<file path="config.mk">
export PLATFORM = asap7
export DESIGN_NAME = conv1d_mac_engine_flat
export DESIGN_NICKNAME = d
export VERILOG_FILES = /design/src/rtl/conv1d_mac_engine_if.sv /design/src/rtl/conv1d_mac_engine.sv /design/src/flat_wrapper.sv
export SDC_FILE = /design/constraint.sdc
export NUM_CORES = 1
export LEC_CHECK = 0
export BUFFER_PORTS_ARGS = -buffer_cell BUFx4_ASAP7_75t_R
export CAP_MARGIN = 0
export CORE_MARGIN = 1.2
export CORE_UTILIZATION = 30
export CORNER = BC
export DETAILED_ROUTE_END_ITERATION = 6
export HOLD_SLACK_MARGIN = 2.0
export PLACE_DENSITY = 0.48
export SLEW_MARGIN = 20
export SYNTH_ARGS = -nofsm -noshare
export SYNTH_HDL_FRONTEND = slang
export SYNTH_SLANG_ARGS = --single-unit
</file>
<file path="constraint.sdc">
# times in ps, capacitances in fF
create_clock -name clk -period 1130 [get_ports clk]
set_input_delay 56.5 -clock clk [delete_from_list [all_inputs] [get_ports clk]]
set_output_delay 56.5 -clock clk [all_outputs]
set_load 2 [all_outputs]
</file>
<file path="src/rtl/conv1d_mac_engine_if.sv">
// Stream/result handshake bundle for conv1d_mac_engine.
// master = stimulus/consumer side, slave = engine side.
interface conv1d_mac_engine_if #(
  parameter int LANES = 4,
  parameter int DW    = 8,
  parameter int ACC_W = 32,
  parameter int LEN_W = 16
);
  logic [LANES*DW-1:0] in_data;
  logic                ker_we;
  logic                start;
  logic [LEN_W-1:0]    len;
  logic                in_valid;
  logic                in_ready;
  logic                out_valid;
  logic                out_ready;
  logic [ACC_W-1:0]    result;
  logic                overflow;
  logic                busy;

  modport master (
    output in_data, ker_we, start, len, in_valid, out_ready,
    input  in_ready, out_valid, result, overflow, busy
  );

  modport slave (
    input  in_data, ker_we, start, len, in_valid, out_ready,
    output in_ready, out_valid, result, overflow, busy
  );
endinterface

</file>
<file path="src/rtl/conv1d_mac_engine.sv">
// Pipelined multi-lane dot-product accumulator with its own control FSM.
// Beat accepted at edge t: products at t, tree sum at t+1, accumulate at t+2.
module conv1d_mac_engine #(
  parameter int LANES  = 4,
  parameter int DW     = 8,
  parameter int ACC_W  = 32,
  parameter int LEN_W  = 16,
  parameter int SIGNED = 1,
  parameter int SAT    = 0
) (
  input logic clk,
  input logic rst,
  conv1d_mac_engine_if.slave bus
);

  localparam int   PAD    = $clog2(LANES);
  localparam int   TREE_W = 2*DW + PAD;
  localparam int   WIDE_W = ((ACC_W > TREE_W) ? ACC_W : TREE_W) + 2;
  localparam logic SG     = (SIGNED != 0);
  localparam logic [ACC_W-1:0] SMAX = {1'b0, {(ACC_W-1){1'b1}}};
  localparam logic [ACC_W-1:0] SMIN = {1'b1, {(ACC_W-1){1'b0}}};

  typedef enum logic [1:0] {IDLE, RUN, DRAIN, DONE} state_t;

  state_t              state, state_n;
  logic [LEN_W-1:0]    remaining;
  logic [DW-1:0]       kernel  [LANES];
  logic [2*DW-1:0]     prod_n  [LANES];
  logic [2*DW-1:0]     s1_prod [LANES];
  logic                s1_valid;
  logic [TREE_W-1:0]   tree_n;
  logic [TREE_W-1:0]   s2_sum;
  logic                s2_valid;
  logic [ACC_W-1:0]    acc;
  logic [ACC_W-1:0]    acc_n;
  logic                ovf_n;
  logic                ovf_sticky;
  logic [WIDE_W-1:0]   acc_ext, tree_ext, sum_wide;
  logic                accept, start_ok, ker_load;

  // State register.
  always_ff @(posedge clk) begin
    if (rst) state <= IDLE;
    else     state <= state_n;
  end

  // Next-state logic and handshake outputs.
  always_comb begin
    state_n       = state;
    accept        = 1'b0;
    start_ok      = 1'b0;
    ker_load      = 1'b0;
    bus.in_ready  = 1'b0;
    bus.out_valid = 1'b0;
    bus.busy      = (state != IDLE);
    case (state)
      IDLE: begin
        ker_load = bus.ker_we;
        if (bus.start) begin
          start_ok = 1'b1;
          state_n  = (bus.len == '0) ? DONE : RUN;
        end
      end
      RUN: begin
        bus.in_ready = (remaining != '0);
        if (bus.in_valid && bus.in_ready) begin
          accept = 1'b1;
          if (remaining == LEN_W'(1)) state_n = DRAIN;
        end
      end
      DRAIN: begin
        if (!s1_valid && !s2_valid) state_n = DONE;
      end
      DONE: begin
        bus.out_valid = 1'b1;
        if (bus.out_ready) state_n = IDLE;
      end
      default: state_n = IDLE;
    endcase
  end

  // Lane products; operands widened first so the low 2*DW bits are exact.
  always_comb begin
    for (int unsigned i = 0; i < LANES; i++) begin
      prod_n[i] = {{DW{SG & bus.in_data[i*DW+DW-1]}}, bus.in_data[i*DW +: DW]}
                * {{DW{SG & kernel[i][DW-1]}}, kernel[i]};
    end
  end

  // Adder tree over the registered products.
  always_comb begin
    tree_n = '0;
    for (int unsigned i = 0; i < LANES; i++) begin
      tree_n = tree_n + {{PAD{SG & s1_prod[i][2*DW-1]}}, s1_prod[i]};
    end
  end

  // Accumulate in a wider domain so overflow is exact even when ACC_W is
  // narrower than the tree sum; then wrap or clamp back to ACC_W.
  always_comb begin
    acc_ext  = {{(WIDE_W-ACC_W){SG & acc[ACC_W-1]}}, acc};
    tree_ext = {{(WIDE_W-TREE_W){SG & s2_sum[TREE_W-1]}}, s2_sum};
    sum_wide = acc_ext + tree_ext;
    if (SG) ovf_n = !((&sum_wide[WIDE_W-1:ACC_W-1]) || !(|sum_wide[WIDE_W-1:ACC_W-1]));
    else    ovf_n = |sum_wide[WIDE_W-1:ACC_W];
    acc_n = sum_wide[ACC_W-1:0];
    if (ovf_n && (SAT != 0)) begin
      if (!SG)                  acc_n = '1;
      else if (sum_wide[WIDE_W-1]) acc_n = SMIN;
      else                      acc_n = SMAX;
    end
  end

  // Kernel, beat counter, pipeline stages and accumulator.
  always_ff @(posedge clk) begin
    if (rst) begin
      for (int unsigned i = 0; i < LANES; i++) begin
        kernel[i]  <= '0;
        s1_prod[i] <= '0;
      end
      remaining  <= '0;
      s1_valid   <= 1'b0;
      s2_sum     <= '0;
      s2_valid   <= 1'b0;
      acc        <= '0;
      ovf_sticky <= 1'b0;
    end else begin
      if (ker_load) begin
        for (int unsigned i = 0; i < LANES; i++) kernel[i] <= bus.in_data[i*DW +: DW];
      end
      if (start_ok)    remaining <= bus.len;
      else if (accept) remaining <= remaining - LEN_W'(1);
      s1_valid <= accept;
      if (accept) s1_prod <= prod_n;
      s2_valid <= s1_valid;
      if (s1_valid) s2_sum <= tree_n;
      if (start_ok) begin
        acc        <= '0;
        ovf_sticky <= 1'b0;
      end else if (s2_valid) begin
        acc <= acc_n;
        if (ovf_n) ovf_sticky <= 1'b1;
      end
    end
  end

  assign bus.result   = acc;
  assign bus.overflow = ovf_sticky;

endmodule
</file>
<file path="src/flat_wrapper.sv">
// flat-port wrapper written by rule: the top's interface ports become plain ports
module conv1d_mac_engine_flat 
#(
  parameter int LANES  = 4,
  parameter int DW     = 8,
  parameter int ACC_W  = 32,
  parameter int LEN_W  = 16,
  parameter int SIGNED = 1,
  parameter int SAT    = 0
)
  (clk, rst, bus_in_data, bus_ker_we, bus_start, bus_len, bus_in_valid, bus_out_ready, bus_in_ready, bus_out_valid, bus_result, bus_overflow, bus_busy);
  conv1d_mac_engine_if #(.LANES(LANES), .DW(DW), .ACC_W(ACC_W), .LEN_W(LEN_W)) bus_i ();
  input logic clk;
  input logic rst;
  input wire logic [$bits(bus_i.in_data)-1:0] bus_in_data;
  input wire logic [$bits(bus_i.ker_we)-1:0] bus_ker_we;
  input wire logic [$bits(bus_i.start)-1:0] bus_start;
  input wire logic [$bits(bus_i.len)-1:0] bus_len;
  input wire logic [$bits(bus_i.in_valid)-1:0] bus_in_valid;
  input wire logic [$bits(bus_i.out_ready)-1:0] bus_out_ready;
  output wire logic [$bits(bus_i.in_ready)-1:0] bus_in_ready;
  output wire logic [$bits(bus_i.out_valid)-1:0] bus_out_valid;
  output wire logic [$bits(bus_i.result)-1:0] bus_result;
  output wire logic [$bits(bus_i.overflow)-1:0] bus_overflow;
  output wire logic [$bits(bus_i.busy)-1:0] bus_busy;
  assign bus_i.in_data = bus_in_data;
  assign bus_i.ker_we = bus_ker_we;
  assign bus_i.start = bus_start;
  assign bus_i.len = bus_len;
  assign bus_i.in_valid = bus_in_valid;
  assign bus_i.out_ready = bus_out_ready;
  assign bus_in_ready = bus_i.in_ready;
  assign bus_out_valid = bus_i.out_valid;
  assign bus_result = bus_i.result;
  assign bus_overflow = bus_i.overflow;
  assign bus_busy = bus_i.busy;
  conv1d_mac_engine #(.LANES(LANES), .DW(DW), .ACC_W(ACC_W), .LEN_W(LEN_W), .SIGNED(SIGNED), .SAT(SAT)) u_core (.clk(clk), .rst(rst), .bus(bus_i));
endmodule
</file>
Yosys cells after proc, flatten, opt, wreduce, memory -nomap -nowiden:

Memory sizes are Yosys's and may differ from the RTL's.
Cells that the tools add are included.
W data, S select, Z words.

* $add $sub $neg: 5
* $mul: 4
* eq/ne operators: 9
* muxes and demuxes: 25
* bitwise operators: 5
* reduce and logical (&&, ||, !) cells: 16

Operators with widths (number)
* $mul A8 B8 Y16: 4
* $add A18 B18 Y18: 2
* $add A32 B18 Y33: 1
* $mux W16: 2
* $mux W8: 4
* $add A16 B16 Y17: 1
* $eq A16 B1 Y1 const B: 1
* $logic_not A16 Y1: 1
* $reduce_bool A16 Y1: 1
* $sub A16 B1 Y16 const B: 1
* $mux W1: 12
* $mux W2: 6
* $pmux W2 S4: 1
* $ne A2 B1 Y1 const B: 3
* $reduce_and A5 Y1: 1
* $eq A2 B2 Y1 const B: 2
* $ne A2 B2 Y1 const B: 2
* $or A1 B1 Y1: 4
* $reduce_bool A2 Y1: 2
* $logic_not A1 Y1: 3
* $reduce_and A3 Y1: 1
* $reduce_or A3 Y1: 1
* $eq A2 B1 Y1 const B: 1
* $logic_and A1 B1 Y1: 2
* other kinds (5): 5

* register bits: 135
* RAM bits: 32
* input port bits: 54
* output and inout bits: 36
* word-level logic and storage cells: 76
* memories: 1

Memories
* u_core.kernel: words 4, bits a word 8, rd ports 4, clocked after memory_dff 0, wr ports 4, RTL line conv1d_mac_engine.sv:27 `logic [DW-1:0] kernel [LANES];`

Longest topological paths before layout:

Gate-level depths: netlist of run 1.

* depth in word-level cells: 6
* gate-level depth with buffers: 22
* gate-level depth less buffers: 21

Worst setup path after synthesis of run 1:

Ideal clock, no wire load.

* path type: input to register
* start: in bus_in_data[3]
* end: reg u_core.s1_prod[62] (netlist bit)
* library setup time: 15.2 ps
* arrival time: 540.1 ps
* required time: 1114.8 ps
* setup slack: 574.7 ps
* stages on the path: 18
* buffers on the path: 1
* path through: BUFx2 -> AND2x2 -> XNOR2x2 -> FAx1 -> NOR2x1 -> FAx1 -> INVx1 -> FAx1 -> MAJx2 -> MAJx2 -> MAJx2 -> MAJx2 -> MAJx2 -> MAJx2 -> MAJx2 -> MAJx2 -> XOR2x2 -> OA211x2

* cells in the longest elaborated chain, start to end: 1

Ends and longest elaborated chain
* from (decl): RTL line flat_wrapper.sv:15 `input wire logic [$bits(bus_i.in_data)-1:0] bus_in_data;`
* $mul A8 B8 Y16: RTL line conv1d_mac_engine.sv:86 `* {{DW{SG & kernel[i][DW-1]}}, kernel[i]};`
* to (signal assigned): RTL line conv1d_mac_engine.sv:134 `if (accept) s1_prod <= prod_n;`
* to (decl): RTL line conv1d_mac_engine.sv:29 `logic [2*DW-1:0] s1_prod [LANES];`

No other way between the ends.
A chain may end at the register's enable or synchronous reset.

==> results.yml, run 1 <==
run_status:
  outcome: "finished, final reports clean"
drt:
  wl_um: 6234
  antenna_left: 0
  m3WireLength_um: 3039
  dr.first_iter.drc_count: 420
  vias: 19800
  drt-vias-per-instance: 7.203
  wl_m2_um: 2743
  drc: 0
  drt_first_pass_iters: 4
  routed-wl-m4_um: 320
  wl_per_cell_um: 2.269
clock_network:
  cts_hold_buffers: 0
  postCtsResizedCells: 0
  ctsLongestPathBuffers: 2
  cts_tree: "built"
  cts_setup_buffers: 0
  h-tree-depth: 4
  clk_latency_ps: 66
  root_buffer: "BUFx8"
  cts_made_buffers: 17
  cts.sinks: 167
  path_clk_slew_ps: 11
power_and_ir_drop:
  p_sw_share_pct: 37.61
  leakagePower_nw: 229.8
  clkPwrFrac_pct: 23.5
  vdd_drop_max_mv: 1.591
  p_sw_mw: 0.4676
  pwr-share-comb_pct: 53.3
  p_seq_share_pct: 23.1
  cell_internal_pwr_mw: 0.7754
  power_density_nw_per_um2: 4011
  p_total_mw: 1.243
logic_synthesis:
  netlist_instances: 2475
  yosys_warnings: 1
  synthArstFlopShare_pct: 0
  synth_xor_area_share_pct: 14.56
  ys.flop_type: "DFFHQNx1"
  yosysUniqueCellTypes: 43
  yosys.area_share.adder_pct: 18.86
  yosys.area_share.simple_pct: 24.06
  synth_comb_area_leader: "simple AND/OR/NAND/NOR gates"
  synth_compound_area_share_pct: 16.35
  syn_area_per_cell_um2: 0.1189
  syn_area_um2: 294.3
  syn_nets: 2734
  ys_seq_area_share_pct: 16.55
  synth-seq-cells: 167
place:
  dpl.hpwl_um: 4873
  io_buffers: 89
  dpl_worst_slack_ps: 533.0
  placedCellCount: 2715
  gp_congestion: 0.5588
cells_and_area:
  area_growth_pct: 5.331
  layout_commonest_cell: "INVx1"
  drive_gt1_share_pct: 41.34
  fillCellCount: 4596
  antenna_cells: 0
  nets: 2707
  finalNonFillerCells: 2748
  final_cell_mix: "INVx1 (403), AND2x2 (230), FAx1 (205)"
timing:
  clock-skew-final_ps: 7.843
  setup_tns_ps: 0
  finalSetupViolCount: 0
  final.period_utilization_pct: 52.86
  max-slew-margin-rel_pct: 27.41
  hold_violations: 0
  drv_slew: 0
  tightest_slew_ps: 232.3
  fin_ws_ps: 532.7
  period_minus_slack_ps: 597.3
  maxClockFrequency_mhz: 1674
  rsz0062_at_grt: "no"
die:
  die_area_um2: 1137
  rows: 115
  coreArea_um2: 970.8
  start_util_pct: 30.31
  die_h_um: 33.72
  io_pins: 90
  die_w_um: 33.72
min_path:
  worstHoldPathCells: 3
  min_to: "u_core.remaining[5]$_SDFFE_PP0P_"
  worstHoldPathType: "input port to flip-flop"
  hp-start: "bus_len[5]"
grt:
  overflow: 0
  first_global_vias: 18710
  grt_max_degree: 90
  track_usage_pct: 6.672
  grt_pass1_wl_um: 9920
setup_path:
  critPathCaptureType: "flip-flop"
  r2r_end: "u_core.s1_prod[62]$_SDFFE_PP0P_"
  critPathLaunchType: "flip-flop"
  critPathMaxFanout: 11
  criticalPathCategory: "flip-flop to flip-flop"
  r2r-start: "u_core.kernel[0][2]$_SDFFCE_PN0P_"
  cp.required_ps: 1184
  reg2reg_depth: 18
  critPathArrivalTime_ps: 651
  r2r_setup_slack_ps: 533
flow_run:
  max_cap_violations: 0
==> cell families after synthesis <==
family / count (synthesis)
flops: 167
fa+ha+maj: 309
buf+inv: 548
simple gates: 786
compound gates: 398
xor+xnor: 267
==> through the flow <==
step,instance area (um^2),hold slack (ps),util (%)
2_1_floorplan,294.3,35.21,-
3_3_place_gp,301.6,36.49,31.07
3_5_place_dp,301.6,36.72,31.07
4_1_cts,309.3,3.370,31.86
5_1_grt,309.9,7.723,31.93
6_report,309.9,11.89,31.93
==> sequential cells by signal, indices dropped and copies added (netlist names) <==
name	flops
u_core.s1_valid	1
u_core.bus.result	32
u_core.state	2
u_core.remaining	16
u_core.s2_sum	18
u_core.bus.overflow	1
u_core.s2_valid	1
u_core.kernel	32
u_core.s1_prod	64
==> layout make-up <==
| cell class | count | area [um^2] | share of cell area, % |
|---|---|---|---|
| Timing Repair Buffer | 94 | 9.987 | 3.222 |
| Sequential cell | 167 | 48.70 | 15.71 |
| Multi-Input combinational cell | 1760 | 217.2 | 70.09 |
| Clock inverter | 6 | 0.5978 | 0.1929 |
| Clock buffer | 25 | 7.100 | 2.291 |
| Inverter | 408 | 17.92 | 5.781 |
| Tap cell | 288 | 8.398 | 2.710 |
==> how the worst max path moves through the flow <==
stage                                            to                              start  cells after the start  slack [ps]
floorplan           u_core.s1_prod[62]$_SDFFE_PP0P_                     bus_in_data[3]                     18         575
CTS                 u_core.s1_prod[62]$_SDFFE_PP0P_  u_core.kernel[0][0]$_SDFFCE_PN0P_                     18         532
finish              u_core.s1_prod[62]$_SDFFE_PP0P_  u_core.kernel[0][2]$_SDFFCE_PN0P_                     18         533
global route        u_core.s1_prod[62]$_SDFFE_PP0P_  u_core.kernel[0][0]$_SDFFCE_PN0P_                     18         512
detailed placement  u_core.s1_prod[62]$_SDFFE_PP0P_  u_core.kernel[0][0]$_SDFFCE_PN0P_                     18         533
global placement    u_core.s1_prod[62]$_SDFFE_PP0P_  u_core.kernel[0][4]$_SDFFCE_PN0P_                     18         543
==> layer usage <==
metal,vias to the layer above,GRT usage [%],part of all wire (%)
M7,-,0,0
M6,0,0,0
M5,2,1.373,2.1
M4,79,1.529,5.1
M3,697,13.12,49
M2,11490,16.41,44
M1,7530,-,-
==> power by group through the flow <==
stage          Clock, mW  Sequential [mW]  Combinational (mW)
6_report           0.293            0.287               0.663
3_3_place_gp           0            0.294               0.663
4_1_cts            0.298            0.288               0.668
5_1_grt            0.306            0.289               0.695
2_1_floorplan          0            0.281               0.622
3_5_place_dp           0            0.294               0.666
==> synth_stat cells (all sizes together) (4+ instances only) <==
| cell | number | area, um^2 |
|---|---|---|
| FA | 205 | 41.84 |
| OAI21 | 35 | 4.082 |
| NAND2 | 127 | 11.11 |
| XOR2 | 91 | 14.59 |
| AO211 | 12 | 2.799 |
| OR3 | 66 | 5.774 |
| AND4 | 28 | 2.858 |
| OR5 | 14 | 1.633 |
| NOR2 | 104 | 9.098 |
| AO31 | 4 | 0.9331 |
| AOI21 | 25 | 2.916 |
| AO221 | 15 | 2.202 |
| BUF | 140 | 10.42 |
| AO32 | 5 | 0.5832 |
| OR2 | 83 | 7.261 |
| NOR3 | 5 | 0.8019 |
| AO21 | 65 | 5.686 |
| AND2 | 230 | 20.12 |
| AOI211 | 6 | 1.050 |
| OA22 | 10 | 1.458 |
| AND3 | 90 | 7.873 |
| AO22 | 40 | 5.249 |
| OA21 | 53 | 5.409 |
| XNOR2 | 176 | 28.24 |
| AND5 | 12 | 1.400 |
| DFFHQN | 167 | 48.70 |
| OR4 | 25 | 2.552 |
| MAJ | 104 | 13.65 |
| OA211 | 116 | 13.53 |
| INV | 408 | 17.90 |
==> critical path: stages, from the launching register on <==
cell      delay [ps]
DFFHQNx1          50
INVx1             37
AND2x2            27
AND2x2            18
FAx1              81
NOR2x1            28
FAx1              74
INVx1             25
FAx1              23
MAJx2             28
MAJx2             23
MAJx2             21
MAJx2             23
MAJx2             21
MAJx2             22
MAJx2             21
MAJx2             21
XOR2x2            23
OA211x2           18
Power figures use the tool's default switching activity.
==> inputs of run 2 (changes only) <==
- ABC_AREA: default -> 1
- PLACE_DENSITY: 0.48 -> 0.5
- clock period: 1130 -> 480 ps (I/O delays scaled with it)
==> run 2 against run 1 <==
  * Cell count grew 8.6%
  * Wire length shrank 7.1%
  * Die area shrank 4.0%
  * Clock power grew 120%
  * Synthesized area shrank 4.4%
  * Critical path type unchanged
  * Clock skew shrank 1.1 ps
  * Sequential cell count is the same
  * Combinational power grew to 4.1 times the previous value
==> results.yml, run 2 <==
logic_synthesis:
  synthArstFlopShare_pct: 0
  synth-seq-cells: 167
  synthTopCellsByArea: "DFFHQNx1 (17%), FAx1 (15%), XOR2x2 (11%)"
  synth_most_common_cell: "INVx1"
  synth_top_area_share_pct: 17.30
  yosysTopAreaCell: "DFFHQNx1"
  syn_area_um2: 281.5
  ys_top_cells_by_count: "INVx1 (521), NOR2x1 (318), FAx1 (205)"
  ys.flop_type: "DFFHQNx1"
  syn_area_per_cell_um2: 0.1143
  ys_seq_area_share_pct: 17.30
  syn_nets: 2721
  yosys_warnings: 1
  netlist_instances: 2462
  yosysUniqueCellTypes: 39
clock_network:
  h-tree-depth: 4
  cts_tree: "built"
  cts.sinks: 167
  ctsLongestPathBuffers: 2
  clk_latency_ps: 65
  path_clk_slew_ps: 13
  root_buffer: "BUFx8"
  cts_made_buffers: 17
drt:
  dr.first_iter.drc_count: 331
  vias: 19390
  drt_first_pass_iters: 4
  wl_per_cell_um: 1.942
  wl_um: 5794
  drt-vias-per-instance: 6.499
  drc: 0
  antenna_left: 0
place:
  io_buffers: 89
  placedCellCount: 2820
  dpl_worst_slack_ps: 12.43
  dpl.hpwl_um: 4777
  gp_congestion: 0.5558
  dpl_cell_area_um2: 298.7
grt:
  grtUsagem4_pct: 1.224
  grt_max_degree: 38
  grt.busiest_layer: "M2"
  grt_util_m2_pct: 16.47
  grt_pass1_wl_um: 9483
  overflow: 0
  grt.m3_usage_pct: 13.51
  first_global_vias: 18930
  track_usage_pct: 6.694
cells_and_area:
  finalNonFillerCells: 2984
  fillCellCount: 4561
  antenna_cells: 0
  layout_commonest_cell: "INVx1"
  drive_gt1_share_pct: 34.63
  nets: 2950
  seq_area_um2: 48.76
  finish.instance_area_um2: 316.1
  area_growth_pct: 12.31
  top_register: "u_core.s1_prod"
  multi_input_area_um2: 202.7
  final_cell_mix: "INVx1 (520), NOR2x1 (318), FAx1 (205)"
  largest_reg_flops: 64
die:
  rows: 112
  io_pins: 90
  coreArea_um2: 924.3
  die_h_um: 33.03
  die_area_um2: 1091
  start_util_pct: 30.45
  die_w_um: 33.03
setup_path:
  criticalPathCategory: "flip-flop to flip-flop"
  critPathMaxFanout: 6
  critPathArrivalTime_ps: 511
  cp.required_ps: 533
  critPathLaunchType: "flip-flop"
  critPathCaptureType: "flip-flop"
timing:
  rsz0062_at_grt: "yes"
  drv_slew: 0
  final.period_utilization_pct: 95.38
  maxClockFrequency_mhz: 2184
  max-slew-margin-rel_pct: 42.01
  period_minus_slack_ps: 457.8
  fin_ws_ps: 22.19
  hold_violations: 0
  clock-skew-final_ps: 6.760
  tightest_slew_ps: 185.6
  finalSetupViolCount: 0
run_status:
  outcome: "finished, final reports clean"
min_path:
  worstHoldPathType: "input port to flip-flop"
power_and_ir_drop:
  leakagePower_nw: 227.6
  vdd_drop_max_mv: 4.082
  power_density_nw_per_um2: 13240
  p_total_mw: 4.187
flow_run:
  max_cap_violations: 0
-- run 2: cell count changes after synthesis, moves of 63 or more --
cell,delta
NOR2x1,+214
INVx1,+117
XNOR2x2,-110
AND2x2,-109
OA21x2,+106
OA211x2,-104
XOR2x2,+97
MAJx2,-84
AND3x1,-70
AO21x1,+65
OR2x2,-64
BUFx2,-63
OR3x1,-63
-- run 2: layout make-up --
cell class	count	share of cell area [%]
clock buffers	19	1.827
well taps	281	2.592
flip-flops and latches	167	15.42
multi-input cells	1678	64.14
inverters	533	7.454
clock inverters	12	0.5581
repair buffers	294	8.007
-- run 2: power breakdown --
group          switching [mW]  internal (mW)
logic                    1.43           1.32
clock network           0.274          0.368
registers               0.105          0.691
-- run 2: path summary, 6_finish.rpt --
kind                                startpoint                                end  slack, ps  cells after the start
min reg2reg     u_core.s1_prod[2]$_SDFFE_PP0P_     u_core.s1_prod[2]$_SDFFE_PP0P_         35                      1
max reg2reg  u_core.kernel[2][7]$_SDFFCE_PN0P_    u_core.s1_prod[30]$_SDFFE_PP0P_         22                     20
max          u_core.kernel[2][7]$_SDFFCE_PN0P_    u_core.s1_prod[30]$_SDFFE_PP0P_         22                     20
min                            bus_in_data[25]  u_core.kernel[3][1]$_SDFFCE_PN0P_          9                      4
-- run 2: metrics by stage --
stage | hold WS [ps] | setup TNS, ps | utilization (%)
after global routing | 5.414 | -1.915 | 34.20
after global placement | 34.49 | 0 | 32.29
final | 8.598 | 0 | 34.20
after CTS | 2.572 | 0 | 34.12
after detailed placement | 34.67 | 0 | 32.31
after floorplan | 26.60 | 0 | -
-- run 2: metal layers --
metal,wire [um],vias to the layer above
M7,0,-
M2,2533,11100
M5,85,0
M6,0,0
M1,-,7595
M3,2862,630
M4,312,70
-- run 2: logic make-up (layout without fill, tap and decap cells) --
group / Yosys count / count (layout) / synth area share, %
and+or+nand+nor: 676 / 676 / 21.66
buffers and inverters: 617 / 858 / 10.67
xor gates and xnor gates: 254 / 254 / 14.48
AOI/OAI and AO/OA: 523 / 523 / 20.09
adders and majority gates: 225 / 225 / 15.80
DFF: 167 / 167 / 17.30
-- run 2: critical path, stage by stage (launching register included) --
cell      delay (ps)
DFFHQNx2          54
INVx1             19
FAx1              36
INVx1             15
FAx1              31
INVx1             14
FAx1              32
INVx1             15
FAx1              53
NOR2x1            18
AO21x1            18
OA21x2            17
AND2x2            15
INVx1              8
AOI22x1           10
INVx1             12
OAI21x1            8
OA21x2            15
AO21x1            17
XOR2x2            23
OA21x2            15
-- run 2: repair_timing --
item | CTS | global route
endpoints found under the hold margin | 66 | 0
hold buffers | 125 | 0
setup endpoints to repair | 0 | 6
gates resized for setup | 0 | 5
setup buffers | 0 | 8
==> inputs of run 3 (changes only) <==
==> constraint.sdc (replaced) <==
# times in ps, capacitances in fF
create_clock -name clk -period 480 [get_ports clk]
set_input_delay 96 -clock clk [delete_from_list [all_inputs] [get_ports clk]]
set_output_delay 96 -clock clk [all_outputs]
set_load 2 [all_outputs]
==> run 3 against run 2 <==
  * Via count about the same
  * Clock skew up 0.73 ps
  * Sequential cell count unchanged
  * Critical endpoint is now u_core.s2_sum[16]$_SDFFE_PP0P_
  * Count of clock-buffer cells in the layout up 4
  * Highest routed layer unchanged
  * Hold slack better by 26 ps
==> results.yml, run 3 (synthesis results as in run 2) <==
drt:
  drt_first_pass_iters: 4
  wl_m2_um: 2552
  wl_per_cell_um: 1.935
  dr.first_iter.drc_count: 315
  antenna_left: 0
  drc: 0
  wl_um: 5916
  routed-wl-m4_um: 339
  vias: 19400
  drt-vias-per-instance: 6.342
  m3WireLength_um: 2933
run_status:
  outcome: "finished, final reports clean"
power_and_ir_drop:
  p_sw_share_pct: 41.69
  leakagePower_nw: 242.7
  p_seq_share_pct: 18.0
  clkPwrFrac_pct: 14.9
  power_density_nw_per_um2: 13610
  vdd_drop_max_mv: 3.578
  p_sw_mw: 1.855
  cell_internal_pwr_mw: 2.594
  pwr-share-comb_pct: 67.1
clock_network:
  postCtsResizedCells: 0
  clk_latency_ps: 65
  root_buffer: "BUFx8"
  cts.sinks: 167
  ctsLongestPathBuffers: 2
  h-tree-depth: 4
  cts_made_buffers: 17
  cts_tree: "built"
  cts_setup_buffers: 0
  path_clk_slew_ps: 12
setup_path:
  cp.required_ps: 532
  criticalPathCategory: "flip-flop to flip-flop"
  critPathArrivalTime_ps: 509
  critPathMaxFanout: 3
  critPathLaunchType: "flip-flop"
  critPathCaptureType: "flip-flop"
grt:
  track_usage_pct: 6.810
  overflow: 0
  grt_max_degree: 38
  grt_pass1_wl_um: 9612
  first_global_vias: 19160
cells_and_area:
  multi_input_area_um2: 203.6
  finish.instance_area_um2: 327.0
  nets: 3023
  fillCellCount: 4497
  drive_gt1_share_pct: 37.74
  layout_commonest_cell: "INVx1"
  antenna_cells: 0
  final_cell_mix: "INVx1 (493), NOR2x1 (307), BUFx3 (261)"
  area_growth_pct: 16.18
  seq_area_um2: 48.70
  largest_reg_flops: 64
  top_register: "u_core.s1_prod"
timing:
  period_minus_slack_ps: 457.7
  tightest_slew_ps: 196.9
  max-slew-margin-rel_pct: 38.46
  hold_violations: 0
  fin_ws_ps: 22.29
  clock-skew-final_ps: 7.488
  final.period_utilization_pct: 95.36
  drv_slew: 0
  rsz0062_at_grt: "no"
  maxClockFrequency_mhz: 2185
  finalSetupViolCount: 0
place:
  dpl.hpwl_um: 5001
  dpl_worst_slack_ps: -41.70
  dpl_cell_area_um2: 319.2
  gp_congestion: 0.5539
  io_buffers: 89
die:
  die_area_um2: 1091
  die_w_um: 33.03
  rows: 112
  start_util_pct: 30.45
  coreArea_um2: 924.3
  io_pins: 90
  die_h_um: 33.03
flow_run:
  max_cap_violations: 0
min_path:
  worstHoldPathType: "flip-flop to flip-flop"
-- run 3: worst paths after layout --
kind,depth (start not counted),endpoint,startpoint,slack (ps)
worst min-delay path,1,u_core.s1_prod[18]$_SDFFE_PP0P_,u_core.s1_prod[18]$_SDFFE_PP0P_,35
worst max register to register,19,u_core.s2_sum[16]$_SDFFE_PP0P_,u_core.s1_prod[48]$_SDFFE_PP0P_,22
worst min register to register,1,u_core.s1_prod[18]$_SDFFE_PP0P_,u_core.s1_prod[18]$_SDFFE_PP0P_,35
worst max-delay path,19,u_core.s2_sum[16]$_SDFFE_PP0P_,u_core.s1_prod[48]$_SDFFE_PP0P_,22
-- run 3: area by class of cell --
class,count,share of cell area [%]
clock inverters,9,0.4147
clock buffers,23,1.957
flip-flops and latches,167,14.89
well taps,281,2.506
inverters,533,7.437
repair buffers,367,10.54
multi-input cells,1678,62.26
-- run 3: metal layers --
layer | up-vias | track usage (%) | share of wire [%]
M3 | 622 | 13.87 | 50
M5 | 0 | 1.195 | 1.5
M1 | 7748 | - | -
M2 | 10960 | 16.51 | 43
M6 | 0 | 0 | 0
M7 | - | 0 | 0
M4 | 63 | 1.425 | 5.7
-- run 3: timing repair --
item / 4_1_cts / 5_1_grt
endpoints found under the setup margin: 0 / 1
hold buffers: 0 / 0
hold endpoints to repair: 0 / 0
-- run 3: power groups by stage --
stage | registers (mW) | clock network, mW | logic (mW)
floorplan | 0.776 | 0 | 2.47
global placement | 0.817 | 0 | 2.99
detailed placement | 0.818 | 0 | 3.01
CTS | 0.801 | 0.678 | 3.01
global route | 0.807 | 0.696 | 3.13
finish | 0.800 | 0.663 | 2.99
-- run 3: through the flow --
stage | hold WS [ps] | setup TNS, ps | utilization (%) | power (mW) | std cells
after floorplan | 33.44 | -16.53 | - | 3.242 | 2462
after CTS | 34.74 | 0 | 35.38 | 4.493 | 3058
final | 34.67 | 0 | 35.38 | 4.449 | 3058
after global placement | 34.53 | -382.1 | 34.52 | 3.810 | 3025
after detailed placement | 34.47 | -425.8 | 34.54 | 3.828 | 3026
after global routing | 36.55 | 0 | 35.38 | 4.634 | 3058
-- run 3: worst max-delay path, stage by stage, from the launching register on --
cell and delay (ps):
DFFHQNx1 44, NOR2x1 17, AO21x1 18, AO21x1 18, AO21x1 20, AO21x1 19
AO21x1 20, AO21x1 21, NAND2x1 9, AO22x1 21, OAI21x1 11, FAx1 52
FAx1 50, XNOR2x2 33, INVx1 9, NOR2x1 9, AO21x1 16, AO21x1 16
XOR2x2 23, OA21x2 15
